==> config.mk <==
export PLATFORM = ihp-sg13g2
export DESIGN_NAME = regfile_write_arbiter
export DESIGN_NICKNAME = d
export VERILOG_FILES = /design/src/rtl/regfile_write_arbiter.sv
export SDC_FILE = /design/constraint.sdc
export NUM_CORES = 1
export LEC_CHECK = 0
export BUFFER_PORTS_ARGS = -buffer_cell sg13g2_buf_2
export CORE_UTILIZATION = 51
export CTS_CLUSTER_SIZE = 6
export DETAILED_ROUTE_END_ITERATION = 7
export MAX_ROUTING_LAYER = Metal4
export PLACE_DENSITY_LB_ADDON = 0.1
export SLEW_MARGIN = 20
export SYNTH_ARGS = -nofsm -noshare
export SYNTH_HDL_FRONTEND = slang
export SYNTH_SLANG_ARGS = --single-unit
==> constraint.sdc <==
create_clock -name clock_i -period 2.6 [get_ports clock_i]
set_input_delay 0.39 -clock clock_i [delete_from_list [all_inputs] [get_ports clock_i]]
set_output_delay 0.39 -clock clock_i [all_outputs]
set_load 0.02 [all_outputs]
==> src/rtl/regfile_write_arbiter.sv <==
// regfile_write_arbiter
// Shares the register file's two write ports (A, B) among NUM_REQ writeback
// requesters. Arbitration is round-robin and grants up to two requests per
// cycle. Two requests for the same address are never granted together.
// The block also owns the bank select and sequences bank switches, so a write
// that is already in flight always lands in the bank it was granted under.
module regfile_write_arbiter #(
    parameter int NUM_REQ = 4,
    parameter int ADDR_W  = 5,
    parameter int DATA_W  = 16,
    parameter int BANK_W  = 6
) (
    input  logic                      clock_i,
    input  logic                      reset_i,
    input  logic [NUM_REQ-1:0]        reqValid_i,
    input  logic [NUM_REQ*ADDR_W-1:0] reqAddr_i,
    input  logic [NUM_REQ*DATA_W-1:0] reqData_i,
    output logic [NUM_REQ-1:0]        reqReady_o,
    input  logic                      bankReq_i,
    input  logic [BANK_W-1:0]         bankNext_i,
    output logic                      bankAck_o,
    output logic [BANK_W-1:0]         bankSelect_o,
    output logic                      portAWriteEnable_o,
    output logic [ADDR_W-1:0]         portAWriteAddress_o,
    output logic [DATA_W-1:0]         portAWriteData_o,
    output logic                      portBWriteEnable_o,
    output logic [ADDR_W-1:0]         portBWriteAddress_o,
    output logic [DATA_W-1:0]         portBWriteData_o
);

    localparam int PTR_W = $clog2(NUM_REQ);

    typedef enum logic [1:0] {
        IDLE   = 2'd0,
        DRAIN  = 2'd1,
        SWITCH = 2'd2
    } state_t;

    state_t              state;
    state_t              stateNext;
    logic [PTR_W-1:0]    rrPtr;
    logic [PTR_W-1:0]    rrPtrNext;
    logic [PTR_W-1:0]    lastIdx;
    logic [BANK_W-1:0]   bankLatched;

    logic                aFound;
    logic                bFound;
    logic [PTR_W-1:0]    aIdx;
    logic [PTR_W-1:0]    bIdx;
    logic [PTR_W-1:0]    scanIdx;
    logic [PTR_W:0]      scanSum;
    logic [ADDR_W-1:0]   aAddr;
    logic [ADDR_W-1:0]   bAddr;
    logic [DATA_W-1:0]   aData;
    logic [DATA_W-1:0]   bData;
    logic [NUM_REQ-1:0]  ready;

    // Round-robin scan from rrPtr: the first valid request takes port A, and the
    // next valid request with a different address takes port B. Reset is
    // included here so the readies drop as soon as reset rises, without
    // waiting for a clock edge.
    always_comb begin
        aFound  = 1'b0;
        bFound  = 1'b0;
        aIdx    = '0;
        bIdx    = '0;
        aAddr   = '0;
        bAddr   = '0;
        aData   = '0;
        bData   = '0;
        scanSum = '0;
        scanIdx = '0;
        ready   = '0;
        if (state == IDLE && !bankReq_i && !reset_i) begin
            for (int k = 0; k < NUM_REQ; k++) begin
                scanSum = {1'b0, rrPtr} + (PTR_W+1)'(k);
                if (scanSum >= (PTR_W+1)'(NUM_REQ)) begin
                    scanSum = scanSum - (PTR_W+1)'(NUM_REQ);
                end
                scanIdx = scanSum[PTR_W-1:0];
                if (reqValid_i[scanIdx]) begin
                    if (!aFound) begin
                        aFound = 1'b1;
                        aIdx   = scanIdx;
                        aAddr  = reqAddr_i[scanIdx*ADDR_W +: ADDR_W];
                        aData  = reqData_i[scanIdx*DATA_W +: DATA_W];
                    end else if (!bFound && (reqAddr_i[scanIdx*ADDR_W +: ADDR_W] != aAddr)) begin
                        bFound = 1'b1;
                        bIdx   = scanIdx;
                        bAddr  = reqAddr_i[scanIdx*ADDR_W +: ADDR_W];
                        bData  = reqData_i[scanIdx*DATA_W +: DATA_W];
                    end
                end
            end
        end
        if (aFound) ready[aIdx] = 1'b1;
        if (bFound) ready[bIdx] = 1'b1;
    end

    // The next scan starts just after the last index granted this cycle.
    // When nothing is granted, the pointer stays where it is.
    always_comb begin
        lastIdx   = bFound ? bIdx : aIdx;
        rrPtrNext = rrPtr;
        if (aFound) begin
            rrPtrNext = (lastIdx == PTR_W'(NUM_REQ - 1)) ? '0 : lastIdx + 1'b1;
        end
    end

    // Bank-switch sequencing: IDLE waits for a request, DRAIN lets the last
    // granted writes commit under the old bank, and SWITCH presents the new bank.
    always_comb begin
        stateNext = state;
        case (state)
            IDLE:    if (bankReq_i) stateNext = DRAIN;
            DRAIN:   stateNext = SWITCH;
            SWITCH:  stateNext = IDLE;
            default: stateNext = IDLE;
        endcase
    end

    // Holds the FSM state, the target bank captured when a switch starts, and
    // the bank select, which is updated only at the end of DRAIN.
    always_ff @(posedge clock_i or posedge reset_i) begin
        if (reset_i) begin
            state        <= IDLE;
            bankLatched  <= '0;
            bankSelect_o <= '0;
        end else begin
            state <= stateNext;
            if (state == IDLE && bankReq_i) begin
                bankLatched <= bankNext_i;
            end
            if (state == DRAIN) begin
                bankSelect_o <= bankLatched;
            end
        end
    end

    // Round-robin pointer register.
    always_ff @(posedge clock_i or posedge reset_i) begin
        if (reset_i) begin
            rrPtr <= '0;
        end else begin
            rrPtr <= rrPtrNext;
        end
    end

    // Write-port registers: a grant made in one cycle drives the port for
    // exactly the following cycle. Address and data are zero when a port is idle.
    always_ff @(posedge clock_i or posedge reset_i) begin
        if (reset_i) begin
            portAWriteEnable_o  <= 1'b0;
            portAWriteAddress_o <= '0;
            portAWriteData_o    <= '0;
            portBWriteEnable_o  <= 1'b0;
            portBWriteAddress_o <= '0;
            portBWriteData_o    <= '0;
        end else begin
            portAWriteEnable_o  <= aFound;
            portAWriteAddress_o <= aAddr;
            portAWriteData_o    <= aData;
            portBWriteEnable_o  <= bFound;
            portBWriteAddress_o <= bAddr;
            portBWriteData_o    <= bData;
        end
    end

    assign reqReady_o = ready;
    assign bankAck_o  = (state == SWITCH);

endmodule

==> results.txt, run 1 <==
Entering global routing, the biggest net connects 17 pins. Counting every net in the synthesized netlist gives between 700 and 800. The largest area contributor in the synthesized netlist is sg13g2_dfrbpq_1. The final weighted congestion in routability-driven placement is between 0.6 and 0.7. The worst IR drop on VDD is roughly 8.9 mV. The final critical delay including setup and external delays is 2.76 ns. The highest clock rate is 362 MHz. The via count of the first global-routing pass was 6205.

The global-route total usage across every layer is 15.5%. After layout, the worst path uses 106% of the clock period. The floorplan step defined a die boundary enclosing 31500 um2.

Dividing the detail-routed wire length by the instance count gives ~30 um. Ranked by total cell area, the synthesized netlist is headed by sg13g2_dfrbpq_1, sg13g2_mux4_1, sg13g2_mux2_1, sg13g2_a221oi_1, sg13g2_a21oi_1. Clock skew on the completed layout was measured at 0.00585 ns. The number of vias per cell after detailed routing came out at 6.80. The worst-case clock buffer depth is 2. The final reports fail on max-fanout violations, negative setup slack. The die height came out at about 180 um. The routed via count came out at approximately 6000.

The netlist uses 35 different library cells. The Metal2 layer wirelength in the final routing came out at between 10 and 15 mm. The post-route total power came out at 6.83 mW. Setup repair after global routing could not meet its margin everywhere. The length of routed Metal4 wiring came out at 1.38 mm. The placement row count is 37. For this design, the sink count on the clock tree is 60.

The global-route wire length before repair is approximately 41 mm. The clock-pin slew reported for the worst setup and hold paths after clock tree synthesis is ~0.030 ns. The maximum level of the CTS H-tree is 4. The max-fanout violation count is 1. The antenna diode instance count is 0. Summed over all failing endpoints, the final setup total negative slack is -0.707 ns. The sequential cell area is 2940 um2.

The max-slew violation total from the final report was 0. Wires add up to about 27 mm. Dividing total power by cell area gives a power density of ~510 nW/um2.

The share of the synthesized area in the top cell type is 28.4%. The yosys synthesis warning count came out at 1. Summed over all cells, the static leakage comes to 517 nW.

The standard cell core area is ~20000 um2. The CTS tree is built. The number of routed nets with antenna violations came out at 0. Counting flops and latches in the post-synthesis netlist gives 60. The total grt overflow is 0.

STA puts the critical path data required time at 2.21 ns. After global routing, the most crowded layer is Metal2. The number of cells produced by synthesis is 631. The measured slew at the worst slew-check pin came out at between 0.4 and 0.5 ns.

The total area of multi-input combinational cells came out at between 6000 and 7000 um2. For this run, the leading register cell type out of synthesis is sg13g2_dfrbpq_1. STA classifies the critical path endpoint as an output port.

The setup-violating endpoint count in the final report is 5. The setup path with the least slack is of type flip-flop to output port. The post-synthesis cell area is approximately 10000 um2. The final standard cell count with taps included and fillers excluded is a little under 900. The fraction of Metal2 tracks used by global routing is 29.1%. The run finished, with violations left. The biggest fanout along the worst timing path is 7. The post-detailed-placement half-perimeter wirelength came out at 20.5 mm. The initial antenna violation count came out at 0.

The data arrival time of the critical path came out at ~2.4 ns. The detailed-routing iteration count for the pre-antenna-repair pass came out at 5. For this run, the register share of the synthesized area comes to between 20 and 30%. The clock latency reported for the late side of the worst-skew pair is between 0.2 and 0.3 ns. The cell area after placement is approximately 12000 um2. Buffers placed on the I/O ports in this run total approximately 150. The post-route netlist has about a quarter of its cells at a drive strength greater than 1. Hold timing on the final database bottoms out at a slack of just under 0.3 ns.

The placed cell count is ~820. The count of hold buffers inserted by post-cts repair came out at 0. The classification of the worst-slack hold path is primary input to flip-flop. The initial DRC count is roughly 510. The number of fill cells in the layout is approximately 960. A synthesized cell averages ~16 um2. In this run the clock root is driven by a sg13g2_buf_8.

The startpoint class of the critical path is a flip-flop. The final worst slack is -0.163 ns. The horizontal die dimension is 177 um. The total of max-cap violations is 0.

For this floorplan the total number of well-tap instances is 0. Summed over all nets, wire length on Metal3 after detailed routing comes to 11.4 mm. The design area came out at about 13000 um2. The number of buffers created by CTS is 17.

The initial cell density of the core is ~52%. sg13g2_mux2_1 is the most common cell in the netlist. The number of primary I/O pins came out at about 150.

The count of endpoints failing hold in the final timing report came out at 0. The Metal4 usage in global routing is less than 1%. The global-route track usage on Metal3 is around 17%. The number of nets in the final layout came out at 990. The DRC violation count after routing is 0. The commonest cells after synthesis are sg13g2_mux2_1, sg13g2_dfrbpq_1, sg13g2_a21oi_1. The synthesis-to-layout area growth is 28.3%. Measured against its own limit, the worst slew margin works out to a little over four fifths.
final timing paths:
kind | end | start | slack, ns | cells after the start
min in group asynchronous | portAWriteData_o[6]$_DFF_PP0_ | reset_i | 0.37 | 2
max reg2reg | portBWriteAddress_o[0]$_DFF_PP0_ | rrPtr[1]$_DFFE_PP0P_ | -0.10 | 32
max in group asynchronous | portAWriteAddress_o[0]$_DFF_PP0_ | reset_i | 1.49 | 5
min reg2reg | bankSelect_o[4]$_DFFE_PP0P_ | bankLatched[4]$_DFFE_PP0P_ | 0.31 | 1
max | reqReady_o[2] | rrPtr[1]$_DFFE_PP0P_ | -0.16 | 15
min | bankLatched[5]$_DFFE_PP0P_ | bankNext_i[5] | 0.29 | 2
kinds of logic (layout without fill, tap and decap cells):
group	after synthesis	count (layout)	share of synthesized area, %
AO/OA/AOI/OAI	161	161	17.0
multiplexers	118	118	28.2
buffers and inverters	81	345	7.21
AND/OR/NAND/NOR	187	187	15.7
flip-flops	60	60	28.4
XOR/XNOR	24	24	3.37
worst max-delay path, stage by stage (launching register included):
cell	delay, ns
sg13g2_dfrbpq_2	0.21
sg13g2_buf_8	0.09
sg13g2_buf_16	0.07
sg13g2_inv_2	0.07
sg13g2_mux2_2	0.24
sg13g2_a221oi_1	0.26
sg13g2_buf_1	0.12
sg13g2_and2_1	0.10
sg13g2_xor2_1	0.12
sg13g2_nand4_1	0.16
sg13g2_buf_1	0.11
sg13g2_nand3b_1	0.06
sg13g2_buf_1	0.10
sg13g2_a21oi_2	0.08
sg13g2_o21ai_1	0.14
sg13g2_buf_2	0.13
cell usage in the layout (no fill, tap or decap), drive strengths merged:
master    n
a21o      2
a21oi    56
a221oi   38
a22oi    43
and2     16
and3      4
buf     328
dfrbpq   60
inv      17
mux2     79
mux4     39
nand2    45
nand2b   13
nand3    10
nand3b    6
nand4     3
nor2     49
nor2b    17
nor3      8
nor4      8
o21ai    22
or2       8
xnor2    16
xor2      8
power breakdown:
part | total, mW | switching, mW | internal, mW
Clock | 1.28 | 0.353 | 0.923
Combinational | 3.97 | 1.96 | 2.02
Sequential | 1.58 | 0.0567 | 1.53
cell type report:
cell class / instances / area share (%)
inverters: 13 / 0.588
clock inverters: 4 / 0.164
multi-input cells: 490 / 50.3
repair buffers: 311 / 21.2
flip-flops and latches: 60 / 22.2
clock buffers: 17 / 5.64
layer usage:
layer   share of wire [%]  vias to the layer above
Metal5                  0                        -
Metal4                5.2                        0
Metal3                 43                      255
Metal2                 52                     2850
Metal1                  -                     2982
repair_timing:
action | in CTS | in global routing
setup endpoints to repair | 4 | 5
hold endpoints to repair | 0 | 0
setup buffers | 48 | 14
resized for setup | 22 | 20
pin swaps | 19 | 15
gates cloned | 0 | 0
state kept, by name (all words and copies together) (netlist names):
register,flops
portAWriteEnable_o,1
rrPtr,2
portBWriteData_o,16
portAWriteAddress_o,5
portBWriteEnable_o,1
portAWriteData_o,16
bankLatched,6
state,2
portBWriteAddress_o,5
bankSelect_o,6
through the flow:
step | utilization, % | setup slack [ns]
floorplan | - | 0.326
global placement | 59.5 | 0.0578
detailed placement | 59.5 | -0.0183
CTS | 65.8 | -0.0942
global route | 66.8 | -0.336
finish | 66.8 | -0.163
No activity file was read; power rests on OpenSTA's default activity.
==> run 2, diff against run 1 <==
CORE_UTILIZATION = 52   (was 51)
CTS_BUF_LIST = sg13g2_buf_4   (was unset)
==> run 2 against run 1 <==
The run still ends with max-fanout violations, negative setup slack unresolved. Combinational power grew 12%. Design area is 0.64% higher. Die area decreased by 1.5%. Critical path depth rose by 18. Sequential power is essentially flat. Utilization increased by 3.0 points. Sequential cell count unchanged. Largest cell class unchanged. Highest routed layer unchanged.
==> results.txt, run 2 (same netlist as run 1, synthesis figures left out) <==
The flow ran to the end, but the final reports show violations. The checks that failed: max-fanout violations, negative setup slack. After clock tree synthesis, the clock-pin slew on the worst setup and hold paths is around 0.04 ns. The number of tapcells came out at 0. The initial DRC count came out at ~550. For this run, the slowest stage of the critical path takes 0.22 ns. STA classifies the critical path endpoint as a flip-flop. The antenna diode instance count came out at 0. Dividing the detail-routed wire length by the instance count gives approximately 30 um.

The count of endpoints failing hold in the final timing report came to 0. Setup total negative slack on the finished layout was measured at -1.57 ns. The worst-case clock buffer depth is 2. The library cell used most frequently in the layout, excluding fill and tap cells, is sg13g2_buf_1. The min-delay analysis places its worst path in the category primary input to flip-flop. The worst max-slew margin expressed relative to the limit is 85.0%. The power density of the placed cells is 485 nW/um2. The number of primary I/O pins came out at approximately 150. The max-fanout violation count was 1. By instance count, the cell type seen most on the critical path is sg13g2_buf_1. Across the routed clock network, the largest skew measured is slightly below 0.009 ns. The final critical delay including setup and external delays is about 3.0 ns. The slowest stage of the critical path belongs to the cell sg13g2_dfrbpq_2. The Metal2 layer wirelength in the final routing is roughly 15 mm. The static leakage came out at ~460 nW. The max-slew violation total from the final report is 0. The initial antenna violation count came out at 0. In the routed layout, each cell is associated on average with a via count of around 6.7. The final worst-path cycle share came out at 115%. The total grt overflow came out at 0. The total die area is just over 30000 um2. The length of routed Metal4 wiring came out at approximately 2.5 mm.

The finished cells cover roughly 13000 um2. Data on the critical path is required at its endpoint by 2.74 ns. The worst IR drop on VDD came out at 11.6 mV. Max-cap violations in this run came to 0.

The largest net degree at the start of global routing came out at 17. The DRC violation count after routing came out at 0. The routed via count is about 6600. After the last flow step, the layout net total stands at roughly 1100. The post-detailed-placement half-perimeter wirelength came out at 21.1 mm. The standard cell core area came out at 19100 um2. The measured slew at the worst slew-check pin came out at 0.377 ns. The synthesis-to-layout area growth is 29.2%. Data on the critical path arrives at its endpoint at ~3.1 ns.

The horizontal die dimension is 176 um. The initial cell density of the core is about 54%. The count of hold buffers inserted by post-cts repair came out at 0.

By startpoint and endpoint, the worst setup path is classified as flip-flop to flip-flop. Leaving out fill and tap cells, the most frequent cells in the layout are sg13g2_buf_1, sg13g2_buf_2, sg13g2_mux2_1. The global-route total usage across every layer came out at roughly 16%.

Summed over all layers, the routed wires come to around 29 mm. Setup slack on the critical path of the routed design comes to -0.379 ns. The global-route wire length before repair is approximately 43 mm. The biggest fanout along the worst timing path came out at 7. The placement row count came out at 36. The largest registers in the layout are portAWriteData_o x16, portBWriteData_o x16. The CTS tree is built. The pre-antenna-repair detailed-routing pass consisted of 4 iterations.

The H-tree was split into 4 levels. Input and output buffers added on the ports amount to between 150 and 200. The cell area after placement came out at around 12000 um2. The hold slack came out at between 0.3 and 0.4 ns. CTS placed an instance of sg13g2_buf_4 at the clock tree root. The number of buffers created by CTS came out at 17.

STA classifies the critical path startpoint as a flip-flop. The CTS sink count is 60. The congestion estimate from routability-driven global placement came to between 0.6 and 0.7. Counting the fill cells in the layout gives 895. Derived from the worst setup path, the maximum achievable clock frequency is 336 MHz. The via count of the first global-routing pass came to 6271. The sum of Metal3 wire segment lengths after detailed routing came out at ~12 mm. Setup repair after global routing could not meet its margin everywhere. The clock latency reported for the late side of the worst-skew pair came out at 0.28 ns. The number of routed nets with antenna violations came out at 0. The setup-violating endpoint count in the final report is 7.

The fraction of final layout cells sized beyond drive strength 1 is 22.9%. Measured along the y axis, the die boundary spans about 180 um.
[run 2: cell types whose count changed in the layout (fill, tap and decap cells not counted), sizes merged]
cell,before,now
buf,328,406
[run 2: critical path: cells and delay by family, from the launching register on]
kind	cells	cell delay, ns
buf+inv	28	2.15
simple gates	2	0.19
compound gates	2	0.18
flops	1	0.22
mux	1	0.14
[run 2: final timing paths]
| path | depth (start not counted) | startpoint | slack [ns] | endpoint |
|---|---|---|---|---|
| max in group asynchronous | 5 | reset_i | 1.43 | portAWriteData_o[11]$_DFF_PP0_ |
| hold / removal | 2 | bankNext_i[4] | 0.30 | bankLatched[4]$_DFFE_PP0P_ |
| min in group asynchronous | 2 | reset_i | 0.37 | portBWriteAddress_o[4]$_DFF_PP0_ |
| hold reg to reg | 1 | bankLatched[5]$_DFFE_PP0P_ | 0.32 | bankSelect_o[5]$_DFFE_PP0P_ |
| setup reg to reg | 33 | rrPtr[1]$_DFFE_PP0P_ | -0.38 | portBWriteAddress_o[0]$_DFF_PP0_ |
| setup / recovery | 33 | rrPtr[1]$_DFFE_PP0P_ | -0.38 | portBWriteAddress_o[0]$_DFF_PP0_ |
[run 2: metrics by stage]
stage	instances	setup WS, ns	utilization [%]	total power [mW]
2_1_floorplan	631	0.326	-	4.42
4_1_cts	936	0.00551	67.3	6.05
3_5_place_dp	817	0.0431	61.9	5.17
5_1_grt	973	-0.460	69.8	6.86
3_3_place_gp	817	0.107	61.9	5.08
6_report	973	-0.379	69.8	6.49
[run 2: timing repair]
item                       4_1_cts  5_1_grt
pin swaps                       16       19
setup endpoints to repair        4        8
setup buffers                   98       58
resized for setup               16       31
[run 2: routing by layer]
layer | track usage (%) | part of all wire (%) | vias to the layer above
Metal4 | 1.08 | 8.8 | 0
Metal2 | 30.8 | 51 | 3036
Metal3 | 17.2 | 40 | 388
Metal1 | - | - | 3130
Metal5 | - | 0 | -
[run 2: where the power goes]
group	switching (mW)	internal, mW	total (mW)
Combinational	2.20	2.24	4.44
Sequential	0.0592	1.52	1.58
Clock	0.223	0.242	0.465
[run 2: final cells by class]
type	count	area (um2)	area share [%]
repair buffers	389	3350	25.0
inverters	13	88.9	0.665
clock inverters	4	21.8	0.163
multi-input cells	490	6720	50.3
flip-flops and latches	60	2940	22.0
clock buffers	17	247	1.85
==> run 3, diff against run 2 <==
SETUP_SLACK_MARGIN = 0.02   (was unset)
==> run 3 against run 2 <==
Sequential share of layout area about the same. Non-clock buffer count down 11. Combinational power about the same. Critical endpoint is now reqReady_o[0]. The flow still finishes with violations (max-fanout violations, negative setup slack).
==> results.txt, run 3 (same netlist as run 1, synthesis figures left out) <==
The flow ran to the end, but the final reports show violations. The final reports fail on max-fanout violations, negative setup slack. TritonCTS built the clock tree. The antenna diode instance count came out at 0.

The standard cell core area came out at between 15000 and 20000 um2. The highest clock rate came out at ~360 MHz. The initial DRC count came out at about 550. After clock tree synthesis, the flow added hold-fix buffers numbering 0. The detailed-routing iteration count for the pre-antenna-repair pass came out at 5. The worst hold path passes through 2 cells.

Leaving out fill and tap cells, the most frequent cell in the layout is sg13g2_buf_1. In this run, CTS created clock tree buffers numbering 17. Counting cells, the worst reg-to-reg path comes to 28. The analysis attributes to net switching a power of between 2 and 2.5 mW. Of all nets on the critical path, the largest fanout is 7.

The number of routed nets with antenna violations came out at 0. The largest registers in the layout are portAWriteData_o x16, portBWriteData_o x16. The maximum clock skew at final layout came out at 0.00900 ns.

The data arrival time of the critical path came out at roughly 2.4 ns. The fraction of the core area covered by cells at the end of the flow came out at 69.7%. The total grt overflow is 0. Summing over every cut layer, the via total after detailed routing is around 6600. For this floorplan the total number of well-tap instances is 0. The die is 176 um wide. The worst IR drop on VDD is around 15 mV.

The final weighted congestion in routability-driven placement is about 0.63. Once detailed placement completed, the half-perimeter wirelength came to ~21 mm. The measured slew at the worst slew-check pin came out at 0.380 ns. In the finished design, the share of the clock period the worst path needs comes to 108%. Relative to the synthesized area, the layout overhead comes to 29.0%. The placement row count came out at 36. The data required time at the worst endpoint is around 2.2 ns. The root buffer cell chosen for the clock tree is sg13g2_buf_4. The total die area is between 30000 and 40000 um2. The post-place setup slack is 0.0431 ns. The maximum level of the CTS H-tree is 4.

The first global-routing pass estimated between 40 and 50 mm of wire. The top cell types in the final layout, fill and taps aside, are sg13g2_buf_1, sg13g2_buf_2, sg13g2_mux2_1. In the final design database the tool counted approximately 1100 nets. The final worst slack is -0.199 ns. The max-fanout violation count is 1. In this run, the clock network consumes a little over 7% of the power.

Setup repair after global routing could not meet its margin everywhere. Buffers placed on the I/O ports in this run total around 150. Counting along the longest clock path gives a buffer depth of 2. Sequential cells burn between 20% and 30% of the power.

Clock-pin slew was measured on the worst setup and hold paths at 0.04 ns. The fraction of final layout cells sized beyond drive strength 1 is between 20% and 30%. The average wire per standard cell is around 30 um. After detailed routing, the number of remaining DRC violations is 0. The reg-to-reg startpoint is rrPtr[1]$_DFFE_PP0P_. The max-slew violation total from the final report came to 0.

The startpoint class of the critical path is a flip-flop. The final critical delay including setup and external delays came out at ~2.8 ns. The portion of total power attributed to combinational logic came out at approximately 70%.

The wire length after detailed routing came out at approximately 29 mm. The number of primary I/O pins came out at 152. The via count of the first global-routing pass is ~6400. The sum of negative setup slack is -0.936 ns. STA classifies the critical path endpoint as an output port.

The count of endpoints failing hold in the final timing report is 0. The static leakage is 460 nW. The initial antenna violation count is 0. The path with the worst hold slack has its endpoint at bankLatched[4]$_DFFE_PP0P_. The critical path starts at rrPtr[1]$_DFFE_PP0P_. The classification of the worst-slack hold path is primary input to flip-flop. The worst max-slew margin expressed relative to the limit came out at between 80% and 90%. The critical path is of the flip-flop to output port type.

The die height came out at between 150 and 200 um. The endpoint identified for the worst register-to-register timing path is portAWriteAddress_o[1]$_DFF_PP0_. The CTS sink count came out at 60. The switching fraction of total power is between 30% and 40%. The power density of the placed cells came out at around 490 nW/um2. The design internal power is slightly above 4 mW. Setup violations remaining at the end of the flow were counted as 6. The clock latency reported for the late side of the worst-skew pair came out at between 0.2 and 0.3 ns. The number of vias per cell after detailed routing is 6.82. The worst hold path begins at bankNext_i[4].

The initial cell density of the core came out at 54.0%. The reg-to-reg setup timing slack came out at -0.13 ns. Global routing used 16.9% of the available tracks.

The largest net degree at the start of global routing came out at 17. Max-cap violations in this run came to 0.
[run 3: critical path, stage by stage (launching register included)]
cell,delay (ns)
sg13g2_dfrbpq_2,0.23
sg13g2_buf_8,0.11
sg13g2_buf_2,0.08
sg13g2_mux2_1,0.19
sg13g2_mux2_1,0.15
sg13g2_a221oi_1,0.14
sg13g2_buf_2,0.11
sg13g2_buf_2,0.08
sg13g2_xnor2_1,0.10
sg13g2_nor4_2,0.06
sg13g2_o21ai_1,0.15
sg13g2_buf_1,0.11
sg13g2_buf_1,0.07
sg13g2_a21oi_1,0.04
sg13g2_nand2b_1,0.15
sg13g2_inv_2,0.05
sg13g2_nand2_1,0.05
sg13g2_o21ai_1,0.11
sg13g2_buf_2,0.13
[run 3: per-stage QoR]
stage,power (mW),cell area [um2],hold slack [ns],instances
floorplan,4.42,10300,0.299,631
CTS,6.12,13100,0.273,963
global route,6.89,13300,0.263,962
detailed placement,5.17,11800,0.309,817
finish,6.50,13300,0.303,962
global placement,5.08,11800,0.302,817
[run 3: metal layers]
layer / share of wire [%] / vias to the layer above / global-route usage, % / wire, um
Metal1: - / 3111 / - / -
Metal2: 51 / 3053 / 32.0 / 14700
Metal3: 40 / 395 / 17.4 / 11600
Metal4: 9.3 / 0 / 1.28 / 2700
Metal5: 0 / - / - / 0
[run 3: how the worst max path moves through the flow]
stage	end	slack, ns	cells after the start
floorplan	reqReady_o[3]	0.33	10
global placement	reqReady_o[3]	0.11	13
detailed placement	reqReady_o[1]	0.04	11
CTS	reqReady_o[0]	0.01	16
global route	reqReady_o[3]	-0.39	16
finish	reqReady_o[0]	-0.20	18
[run 3: cell type report]
cell class                      count  area (um2)
Multi-Input combinational cell    490        6700
Fill cell                         899        5800
Timing Repair Buffer              378        3340
Sequential cell                    60        2940
Clock buffer                       17         247
Inverter                           13        88.9
Clock inverter                      4        21.8
[run 3: repair_timing]
item                                    in CTS  in global routing
pin swaps                                   17                 22
endpoints found under the setup margin       4                  9
gates resized for setup                     18                 43
setup buffers                              125                 32
[run 3: power by group through the flow]
| stage | Sequential, mW | Combinational (mW) | Clock (mW) |
|---|---|---|---|
| floorplan | 1.67 | 2.75 | 0 |
| global placement | 1.59 | 3.49 | 0 |
| detailed placement | 1.60 | 3.57 | 0 |
| CTS | 1.59 | 4.05 | 0.479 |
| global route | 1.59 | 4.78 | 0.514 |
| finish | 1.58 | 4.46 | 0.464 |
